[src/rtl/dft_scan_unloader.sv]
// Per-chain scan unload engine: rotates the chain once on request and packs the
// shifted-out bits LSB-first into 32-bit words strobed toward the output register.
module dft_scan_unloader #(
  parameter int unsigned p_chain_len = 256
) (
  input  logic        clk,
  input  logic        reset,
  input  logic        dft_val_op,
  output logic        dft_op_ack,
  output logic        dft_op_commit,
  input  logic        dft_commit_ack,
  output logic        dft_output_strobe,
  output logic [31:0] dft_output_data,
  output logic        scan_en,
  output logic        scan_in,
  input  logic        scan_out
);

  localparam int unsigned CntW = $clog2(p_chain_len + 1);
  localparam logic [CntW-1:0] LastBit = CntW'(p_chain_len - 1);

  typedef enum logic [1:0] {StIdle, StAck, StShift, StCommit} state_e;

  state_e          state_q, state_d;
  logic [CntW-1:0] cnt_q, cnt_d;
  logic [4:0]      idx_q, idx_d;
  logic [31:0]     word_q, word_d;
  logic [31:0]     data_q, data_d;
  logic            strobe_q, strobe_d;
  logic            ack_q, commit_q, scan_en_q;
  logic [31:0]     word_full;

  // Chain is rotated, so the tail bit goes straight back into the head.
  assign scan_in = scan_out;

  always_comb begin
    state_d   = state_q;
    cnt_d     = cnt_q;
    idx_d     = idx_q;
    word_d    = word_q;
    data_d    = data_q;
    strobe_d  = 1'b0;
    word_full = word_q;
    word_full[idx_q] = scan_out;

    unique case (state_q)
      StIdle: begin
        if (dft_val_op) state_d = StAck;
      end
      StAck: begin
        if (!dft_val_op) begin
          state_d = StShift;
          cnt_d   = '0;
          idx_d   = '0;
          word_d  = '0;
        end
      end
      StShift: begin
        cnt_d  = cnt_q + CntW'(1);
        idx_d  = idx_q + 5'd1;
        word_d = word_full;
        // Close the word on a full 32 bits or on the chain's final bit.
        if (idx_q == 5'd31 || cnt_q == LastBit) begin
          data_d   = word_full;
          strobe_d = 1'b1;
          idx_d    = '0;
          word_d   = '0;
        end
        if (cnt_q == LastBit) state_d = StCommit;
      end
      StCommit: begin
        if (dft_commit_ack) state_d = StIdle;
      end
      default: state_d = StIdle;
    endcase
  end

  always_ff @(posedge clk or posedge reset) begin
    if (reset) begin
      state_q   <= StIdle;
      cnt_q     <= '0;
      idx_q     <= '0;
      word_q    <= '0;
      data_q    <= '0;
      strobe_q  <= 1'b0;
      ack_q     <= 1'b0;
      commit_q  <= 1'b0;
      scan_en_q <= 1'b0;
    end else begin
      state_q   <= state_d;
      cnt_q     <= cnt_d;
      idx_q     <= idx_d;
      word_q    <= word_d;
      data_q    <= data_d;
      strobe_q  <= strobe_d;
      // Handshake outputs are registered from the next state.
      ack_q     <= (state_d == StAck);
      commit_q  <= (state_d == StCommit);
      scan_en_q <= (state_d == StShift);
    end
  end

  assign dft_op_ack        = ack_q;
  assign dft_op_commit     = commit_q;
  assign dft_output_strobe = strobe_q;
  assign dft_output_data   = data_q;
  assign scan_en           = scan_en_q;

endmodule

[config.mk]
export PLATFORM = ihp-sg13g2
export DESIGN_NAME = dft_scan_unloader
export DESIGN_NICKNAME = d
export VERILOG_FILES = /design/src/rtl/dft_scan_unloader.sv
export SDC_FILE = /design/constraint.sdc
export NUM_CORES = 1
export LEC_CHECK = 0
export BUFFER_PORTS_ARGS = -buffer_cell sg13g2_buf_2
export CAP_MARGIN = 20
export CORE_UTILIZATION = 48
export DETAILED_ROUTE_END_ITERATION = 6
export PLACE_DENSITY_LB_ADDON = 0.05
export SLEW_MARGIN = 0
export SYNTH_ARGS = -nofsm -noshare
export SYNTH_HDL_FRONTEND = slang
export SYNTH_SLANG_ARGS = --single-unit
[constraint.sdc]
create_clock -name clk -period 2.75 [get_ports clk]
set_clock_uncertainty 0.15 [all_clocks]
set_input_delay 0.275 -clock clk [delete_from_list [all_inputs] [get_ports clk]]
set_output_delay 0.275 -clock clk [all_outputs]
set_load 0.03 [all_outputs]
==> results of run 1 <==
-- synth_stat cells (4+ instances only) --
cell type and count:
a21o_1 24, a21oi_1 15, a22oi_1 10, and2_1 15
buf_1 20, buf_2 12, buf_8 4, dfrbpq_1 84
inv_1 22, mux2_1 49, nand2_1 23, nand2b_1 7
nand3_1 23, nor2_1 29, nor2b_1 5, nor3_1 10
o21ai_1 59, or2_1 7
-- per-stage QoR --
stage / hold slack, ns / power, µW / setup slack (ns) / std cells / cell area, µm²
after floorplan: 0.1041 / 2416 / 0.6625 / 432 / 7733
after global placement: 0.1190 / 2546 / 1.004 / 478 / 8047
after detailed placement: 0.1183 / 2560 / 0.9539 / 478 / 8047
after CTS: 0.002243 / 3344 / 0.9674 / 508 / 8520
after global routing: 0.006060 / 3489 / 0.7826 / 508 / 8520
final: 0.01318 / 3323 / 0.9298 / 508 / 8520
-- power by group through the flow --
stage,registers [µW],clock network (µW),logic (µW)
after floorplan,1900,0,515
after global placement,1900,0,642
after detailed placement,1910,0,650
after CTS,1890,798,657
after global routing,1900,850,737
final,1890,782,650
-- sequential cells by signal, summed over array words and instances, names as in the netlist --
signal,flops
cnt_q,9
dft_op_ack,1
dft_op_commit,1
dft_output_data,32
dft_output_strobe,1
idx_q,5
scan_en,1
state_q,2
word_q,32
-- logic make-up after synthesis --
logic type | Yosys count
simple gates | 129
compound gates | 108
flops | 84
buf+inv | 60
mux | 49
xor+xnor | 2
-- worst max path at each step --
stage                     startpoint             endpoint  slack, ns  cells after the start
after floorplan                reset             cnt_q[0]       0.66                      1
final                       cnt_q[0]   dft_output_data[8]       0.93                      6
after detailed placement    cnt_q[1]  dft_output_data[11]       0.95                      6
after global placement      cnt_q[1]   dft_output_data[9]       1.00                      6
after CTS                   cnt_q[0]   dft_output_data[8]       0.97                      6
after global routing        cnt_q[0]   dft_output_data[8]       0.78                      6
-- worst max-delay path, delay by kind of cell, from the launching register on --
kind / cells / cell delay [ns]
multiplexers: 1 / 0.21
buffers and inverters: 2 / 0.33
flip-flops: 1 / 0.26
AND/OR/NAND/NOR: 2 / 0.48
AO/OA/AOI/OAI: 1 / 0.28
-- repair_timing --
item | CTS | global route
hold buffers | 1 | 0
hold endpoints to repair | 1 | 0
gates resized for setup | 0 | 0
-- cell type report --
class | count | area [µm²] | share of cell area
Clock buffer | 17 | 391.9 | 0.04600
Inverter | 23 | 130.6 | 0.01533
Sequential cell | 84 | 4115 | 0.4830
Multi-Input combinational cell | 288 | 3124 | 0.3667
Timing Repair Buffer | 84 | 693.1 | 0.08135
Clock inverter | 12 | 65.32 | 0.007666
-- layer usage --
layer / vias to the layer above / track usage
Metal5: - / 0
Metal4: 0 / 0.0001730
Metal3: 49 / 0.1184
Metal2: 1440 / 0.1699
Metal1: 1698 / -
==> results_dict.tcl, run 1 <==
set metrics [dict create \
    outcome "complete, but fails checks" \
    violations "fanout limit" \
    final_cell_mix "dfrbpq_1, o21ai_1, mux2_1" \
    hold_viol 0 \
    crit_chain "nand4_1 -> nor3_2 -> o21ai_1 -> inv_4 -> buf_1 -> mux2_1" \
    start_kind "flip-flop" \
    die_w_um 161.9 \
    yosysSeqAreaShare 0.5322 \
    p_int_uw 2488 \
    antenna_found_initial 0 \
    ys_top_cells_by_area "dfrbpq_1, mux2_1, o21ai_1" \
    synth_comb_area_leader "simple AND/OR/NAND/NOR gates" \
    max-cap-violations 0 \
    num_rows 33 \
    crit_required_ns 2.82 \
    synth_compound_area_frac 0.1403 \
    synth_cell_types 26 \
    layout_commonest_cell "dfrbpq_1" \
    worstHoldEndpoint "dft_op_commit" \
    arrival_ns 1.89 \
    drtIter0Drc 97 \
    num_io_pins 42 \
    r2r_slack_ns 0.93 \
    clk_pin_slew_ns 0.03 \
    place.gp.congestion 0.4528 \
    hp-start "dft_commit_ack" \
    synth_ff_type "dfrbpq_1" \
    r2r_end "dft_output_data[8]" \
    h-tree-depth 4 \
    r2r.worst_path.cells 6 \
    irDropWorstVdd_v 0.006029 \
    avgSynthCellArea_um2 17.90 \
    sequentialPowerShare 0.569 \
    dp_hpwl_um 9814 \
    cts_tree "done" \
    drive_above_1_share 0.1220 \
    synth_xor_area_frac 0.003754 \
    fin_crit_ns 1.820 \
    synth_top_area_share 0.5322 \
    die_area_um2 26220 \
    synth_fp_nets 437 \
    metal4_length_um 282 \
    drv_fanout 1 \
    diodes 0 \
    crit_slowest_cell "o21ai_1" \
    start_util 0.4911 \
    vias_per_cell 6.274 \
    rsz0062_at_grt "no" \
    crit_fanout 8 \
    port_buffers 41 \
    power.share.combinational 0.196 \
    switchingPower_uw 834.8 \
    grt_usage 0.07073 \
    cts_root_buf "buf_4" \
    power_density_nw_per_um2 390.0 \
    tapCellCount 0 \
    die_height_um 161.9 \
    clkLatencyLatePin_ns 0.34 \
    power_leakage_uw 0.4943 \
    first_pass_iters 4 \
    max_freq_mhz 549.4 \
    slew_viol_final 0 \
    synth_area_um2 7733 \
    period_share 0.6619 \
    post-route-util 0.5411 \
    clk_path_buf_depth 2 \
    swShare 0.2512 \
    first_global_vias 3433 \
    drc_errors 0 \
    yosys.area_share.simple 0.1450 \
    worst_hold_path_type "primary input to flip-flop" \
    setup_violations 0 \
    worst_pin_slew_ns 0.4117 \
    setup-tns-final_ns 0 \
    grt_pass1_wl_um 21420 \
    cts.sinks 84 \
    relSlewSlack 0.8358 \
    cts_setup_buffers 0 \
    fillCellCount 864 \
    synthMuxAreaShare 0.1150 \
    overflow 0 \
    core_um2 15750 \
    drtAntennaViolNets 0 \
    grt_start_max_net_pins 17 \
    end_kind "flip-flop" \
    critPathKind "flip-flop to flip-flop" \
    synthCells 432 \
    ys_seq_elements 84 \
    final_nets 503 \
    critPathMaxStageDelay_ns 0.28 \
    area_growth_pct 10.18 \
    synth_top_area_cell "dfrbpq_1" \
    ys_warn_count 1 \
    holdPathStages 3 \
    r2r_start "cnt_q[0]" \
    metal2_length_um 6841 \
    metal3_length_um 6091 \
    wl_um 13220 \
    wl_per_cell_um 26.01 \
    clkPwrFrac 0.235 \
    cts_made_buffers 17 \
    dr.max_layer_used "Metal4" \
    vias 3187 \
]
(Power assumes the default switching activity.)
==> run 2: changes to the inputs <==
==> constraint.sdc (replaced) <==
create_clock -name clk -period 1.7 [get_ports clk]
set_clock_uncertainty 0.15 [all_clocks]
set_input_delay 0.17 -clock clk [delete_from_list [all_inputs] [get_ports clk]]
set_output_delay 0.17 -clock clk [all_outputs]
set_load 0.03 [all_outputs]
==> results_dict.tcl, run 2 (synthesized netlist as in run 1, its figures left out) <==
set metrics [dict create \
    die_area_um2 26220 \
    clk_path_buf_depth 2 \
    cts_root_buf "buf_4" \
    r2r_end "dft_output_data[24]" \
    fillCellCount 869 \
    crit_fanout 8 \
    final_cell_mix "dfrbpq_1, o21ai_1, mux2_1" \
    start_kind "flip-flop" \
    layout_commonest_cell "dfrbpq_1" \
    port_buffers 41 \
    drive_above_1_share 0.1358 \
    max-cap-violations 0 \
    start_util 0.4911 \
    drv_fanout 1 \
    outcome "complete, but fails checks" \
    drc_errors 0 \
    crit_required_ns 1.77 \
    drtAntennaViolNets 0 \
    worst_hold_path_type "primary input to flip-flop" \
    ff_latch_area_um2 4115 \
    clk_pin_slew_ns 0.03 \
    switchingPower_uw 1381 \
    swShare 0.2531 \
    h-tree-depth 4 \
    cts.sinks 84 \
    cp-endpoint "dft_output_data[24]" \
    slew_viol_final 0 \
    vias_per_cell 6.363 \
    first_pass_iters 5 \
    cp_top_family "buffers and inverters" \
    vias 3328 \
    tapCellCount 0 \
    first_global_vias 3454 \
    core_um2 15750 \
    grt_pass1_wl_um 22030 \
    grt_usage 0.07349 \
    die_w_um 161.9 \
    clkLatencyLatePin_ns 0.34 \
    diodes 0 \
    arrival_ns 1.65 \
    p_int_uw 4073 \
    instances_no_fill 523 \
    power_leakage_uw 0.4854 \
    max_freq_mhz 632.8 \
    setup-tns-final_ns 0 \
    worst_pin_slew_ns 0.2853 \
    critPathLaunch "cnt_q[1]" \
    finalPower_uw 5454 \
    power_density_nw_per_um2 627.7 \
    crit_slowest_cell "dfrbpq_1" \
    num_io_pins 42 \
    dp_hpwl_um 10070 \
    setup_violations 0 \
    irDropWorstVdd_v 0.006343 \
    crit_buf_inv 3 \
    antenna_found_initial 0 \
    violations "fanout limit" \
    power.share.combinational 0.205 \
    crit_chain "nand4_1 -> buf_1 -> nor3_2 -> o21ai_1 -> inv_4 -> buf_4 -> mux2_1" \
    clkPwrFrac 0.231 \
    hold_ws_ns 0.05366 \
    final_nets 518 \
    wl_um 13600 \
    period_share 0.9295 \
    die_height_um 161.9 \
    critPathKind "flip-flop to flip-flop" \
    wl_per_cell_um 25.99 \
    area_growth_pct 12.37 \
    placed_cells 489 \
    overflow 0 \
    post-route-util 0.5518 \
    end_kind "flip-flop" \
    sequentialPowerShare 0.564 \
    r2r.worst_path.cells 7 \
    critPathMaxStageDelay_ns 0.25 \
    drtIter0Drc 168 \
    relSlewSlack 0.8862 \
    r2r_start "cnt_q[1]" \
    worst-path-stages 7 \
    r2r_slack_ns 0.12 \
    num_rows 33 \
    place.gp.congestion 0.4582 \
    hold_viol 0 \
    cts_made_buffers 17 \
    fin_crit_ns 1.580 \
    grt_start_max_net_pins 17 \
    multi_input_area_um2 3124 \
    cts_tree "done" \
]
run 2: changes by cell type in the layout (fill, tap and decap cells not counted), sizes merged:
cell / previous run / this run
buf: 100 / 113
dlygate4sd3: 1 / 3
run 2: area by class of cell:
type | count | area share
Timing Repair Buffer | 99 | 0.09898
Clock buffer | 17 | 0.04510
Multi-Input combinational cell | 288 | 0.3596
Clock inverter | 12 | 0.007517
Sequential cell | 84 | 0.4736
Inverter | 23 | 0.01524
run 2: worst min-delay path by stage:
| stage | to | from | cells past startpoint | slack [ns] |
|---|---|---|---|---|
| floorplan | word_q[31] | word_q[31] | 2 | 0.10 |
| global placement | word_q[15] | word_q[15] | 2 | 0.12 |
| detailed placement | word_q[31] | word_q[31] | 2 | 0.12 |
| CTS | dft_output_data[1] | scan_out | 3 | 0.04 |
| global route | dft_output_data[1] | scan_out | 3 | 0.04 |
| finish | dft_output_data[1] | scan_out | 3 | 0.05 |
run 2: power groups by stage:
| stage | Combinational [µW] | Clock, µW | Sequential, µW |
|---|---|---|---|
| 4_1_cts | 1120 | 1290 | 3070 |
| 3_3_place_gp | 1080 | 0 | 3090 |
| 5_1_grt | 1250 | 1380 | 3090 |
| 6_report | 1120 | 1260 | 3080 |
| 3_5_place_dp | 1110 | 0 | 3100 |
| 2_1_floorplan | 834 | 0 | 3070 |
run 2: per-layer routing:
layer,vias up,wire length (µm),global-route usage
Metal3,75,5981,0.1136
Metal5,-,0,0
Metal2,1526,7186,0.1888
Metal4,0,427,0.0001730
Metal1,1727,-,-
run 2: worst reg2reg max path: cells and delay by family, from the launching register on:
| kind | cells | stage delay [ns] |
|---|---|---|
| buffers and inverters | 3 | 0.40 |
| muxes | 1 | 0.16 |
| and+or+nand+nor | 2 | 0.32 |
| DFF | 1 | 0.25 |
| AOI/OAI and AO/OA | 1 | 0.18 |
run 2: repair_timing:
action / CTS / global route
setup buffers: 0 / 2
hold buffers: 3 / 0
resized for setup: 0 / 3
endpoints found under the hold margin: 6 / 0
endpoints found under the setup margin: 0 / 26
run 2: per-stage QoR:
stage / setup slack [ns] / area [µm²]
2_1_floorplan: 0.2894 / 7735
3_3_place_gp: 0.1304 / 8159
3_5_place_dp: 0.08185 / 8159
4_1_cts: 0.08301 / 8666
5_1_grt: -0.01037 / 8689
6_report: 0.1198 / 8689
==> run 3: changes to the inputs <==
--- a/config.mk
+++ b/config.mk
@@ -7,9 +7,12 @@
 export LEC_CHECK = 0
 export BUFFER_PORTS_ARGS = -buffer_cell sg13g2_buf_2
 export CAP_MARGIN = 20
-export CORE_UTILIZATION = 48
+export CELL_PAD_IN_SITES_DETAIL_PLACEMENT = 0
+export CELL_PAD_IN_SITES_GLOBAL_PLACEMENT = 1
+export CORE_UTILIZATION = 43
 export DETAILED_ROUTE_END_ITERATION = 6
 export PLACE_DENSITY_LB_ADDON = 0.05
+export SETUP_SLACK_MARGIN = 0.2
 export SLEW_MARGIN = 0
 export SYNTH_ARGS = -nofsm -noshare
 export SYNTH_HDL_FRONTEND = slang
==> constraint.sdc (replaced) <==
create_clock -name clk -period 1.4 [get_ports clk]
set_clock_uncertainty 0.15 [all_clocks]
set_input_delay 0.14 -clock clk [delete_from_list [all_inputs] [get_ports clk]]
set_output_delay 0.14 -clock clk [all_outputs]
set_load 0.03 [all_outputs]
==> results_dict.tcl, run 3 (synthesized netlist as in run 1, its figures left out) <==
set metrics [dict create \
    start_util 0.4380 \
    antenna_found_initial 0 \
    die_w_um 169.1 \
    h-tree-depth 4 \
    dp_hpwl_um 10780 \
    drtAntennaViolNets 0 \
    port_buffers 41 \
    relSlewSlack 0.8982 \
    hp-start "scan_out" \
    clkLatencyLatePin_ns 0.33 \
    max_freq_mhz 751.0 \
    cts_tree "done" \
    period_share 0.9511 \
    crit_required_ns 1.47 \
    grt_start_max_net_pins 17 \
    critPathMaxStageDelay_ns 0.19 \
    cts.sinks 84 \
    power_leakage_uw 0.5516 \
    instances_no_fill 596 \
    critPathKind "flip-flop to flip-flop" \
    violations "fanout limit" \
    worst_pin_slew_ns 0.2553 \
    placed_cells 534 \
    grt_usage 0.07022 \
    fin_crit_ns 1.332 \
    post-route-util 0.5542 \
    grt_use_metal2 0.1740 \
    r2r_start "cnt_q[6]" \
    clk_pin_slew_ns 0.04 \
    outcome "complete, but fails checks" \
    setup_violations 0 \
    drc_errors 0 \
    wl_per_cell_um 24.23 \
    grt_pass1_wl_um 22980 \
    hold_viol 0 \
    slew_viol_final 0 \
    critPathLaunch "cnt_q[6]" \
    cts_root_buf "buf_4" \
    core_um2 17650 \
    grt-busiest-layer "Metal2" \
    cp_top_family "simple AND/OR/NAND/NOR gates" \
    layout_commonest_cell "buf_1" \
    clk_path_buf_depth 2 \
    worst_hold_path_type "primary input to flip-flop" \
    metal4_usage 0.001118 \
    final_nets 591 \
    crit_slowest_cell "dfrbpq_1" \
    use_metal3 0.1125 \
    first_global_vias 3704 \
    num_io_pins 42 \
    die_area_um2 28600 \
    drtIter0Drc 131 \
    wl_um 14440 \
    tapCellCount 0 \
    overflow 0 \
    drive_above_1_share 0.2466 \
    num_rows 35 \
    first_pass_iters 4 \
    rsz0062_at_grt "yes" \
    power_density_nw_per_um2 731.9 \
    arrival_ns 1.40 \
    cts_made_buffers 17 \
    start_kind "flip-flop" \
    end_kind "flip-flop" \
    drv_fanout 1 \
    crit_buf_inv 3 \
    crit_fanout 4 \
    max-cap-violations 0 \
    setup-tns-final_ns 0 \
    vias_per_cell 5.919 \
    area_growth_pct 26.51 \
    die_height_um 169.1 \
    irDropWorstVdd_v 0.02200 \
    diodes 0 \
    vias 3528 \
    crit_chain "nand4_1 -> nor3_2 -> o21ai_1 -> buf_1 -> buf_2 -> buf_8 -> a21oi_2 -> a21o_1" \
    final_cell_mix "buf_1, dfrbpq_1, buf_2" \
    place.gp.congestion 0.4558 \
]
[run 3: cell types whose count changed in the layout (fill, tap and decap cells not counted), sizes merged]
cell	delta
buf	+73
[run 3: power breakdown]
group          internal [µW]  total (µW)  switching (µW)
clock                    887        1540             657
sequential              3600        3710             104
combinational            854        1910            1050
total                   5350        7160            1810
[run 3: final cells by class]
type,instances,area (µm²)
Clock inverter,12,65.32
Timing Repair Buffer,172,1794
Multi-Input combinational cell,288,3270
Sequential cell,84,4126
Clock buffer,17,391.9
Fill cell,988,7871
Inverter,23,136.1
[run 3: final timing paths]
kind                                        to  slack (ns)  depth (start not counted)
max                        dft_output_data[30]        0.07                          8
min                        dft_output_data[16]        0.02                          3
max reg2reg                dft_output_data[30]        0.07                          8
min reg2reg                         word_q[31]        0.14                          2
max in group asynchronous   dft_output_data[1]        0.43                          5
min in group asynchronous             idx_q[1]        0.36                          4
[run 3: worst reg2reg max path: cells and delay by family (launching register included)]
| kind | cells | stage delay [ns] |
|---|---|---|
| flops | 1 | 0.19 |
| simple gates | 2 | 0.34 |
| compound gates | 3 | 0.28 |
| buf+inv | 3 | 0.27 |
[run 3: stage by stage]
stage | total power (µW) | hold slack [ns] | instance area (µm²) | setup WS (ns)
global route | 7513 | 0.002113 | 9783 | -0.01549
floorplan | 4851 | 0.08839 | 7838 | 0.04424
detailed placement | 5246 | 0.1296 | 8595 | 0.04038
global placement | 5230 | 0.1200 | 8595 | 0.04427
finish | 7161 | 0.02433 | 9783 | 0.06845
CTS | 6970 | 0.01996 | 9368 | 0.06142
[run 3: metal layers]
layer / wire length (µm) / vias up
Metal5: 0 / -
Metal4: 291 / 0
Metal3: 6531 / 58
Metal2: 7617 / 1607
Metal1: - / 1863
[run 3: repair_timing]
item / 4_1_cts / 5_1_grt
resized for setup: 37 / 46
endpoints found under the hold margin: 11 / 0
pin swaps: 13 / 26
setup endpoints to repair: 79 / 82
hold buffers: 3 / 0
gates cloned: 0 / 0
setup buffers: 9 / 21
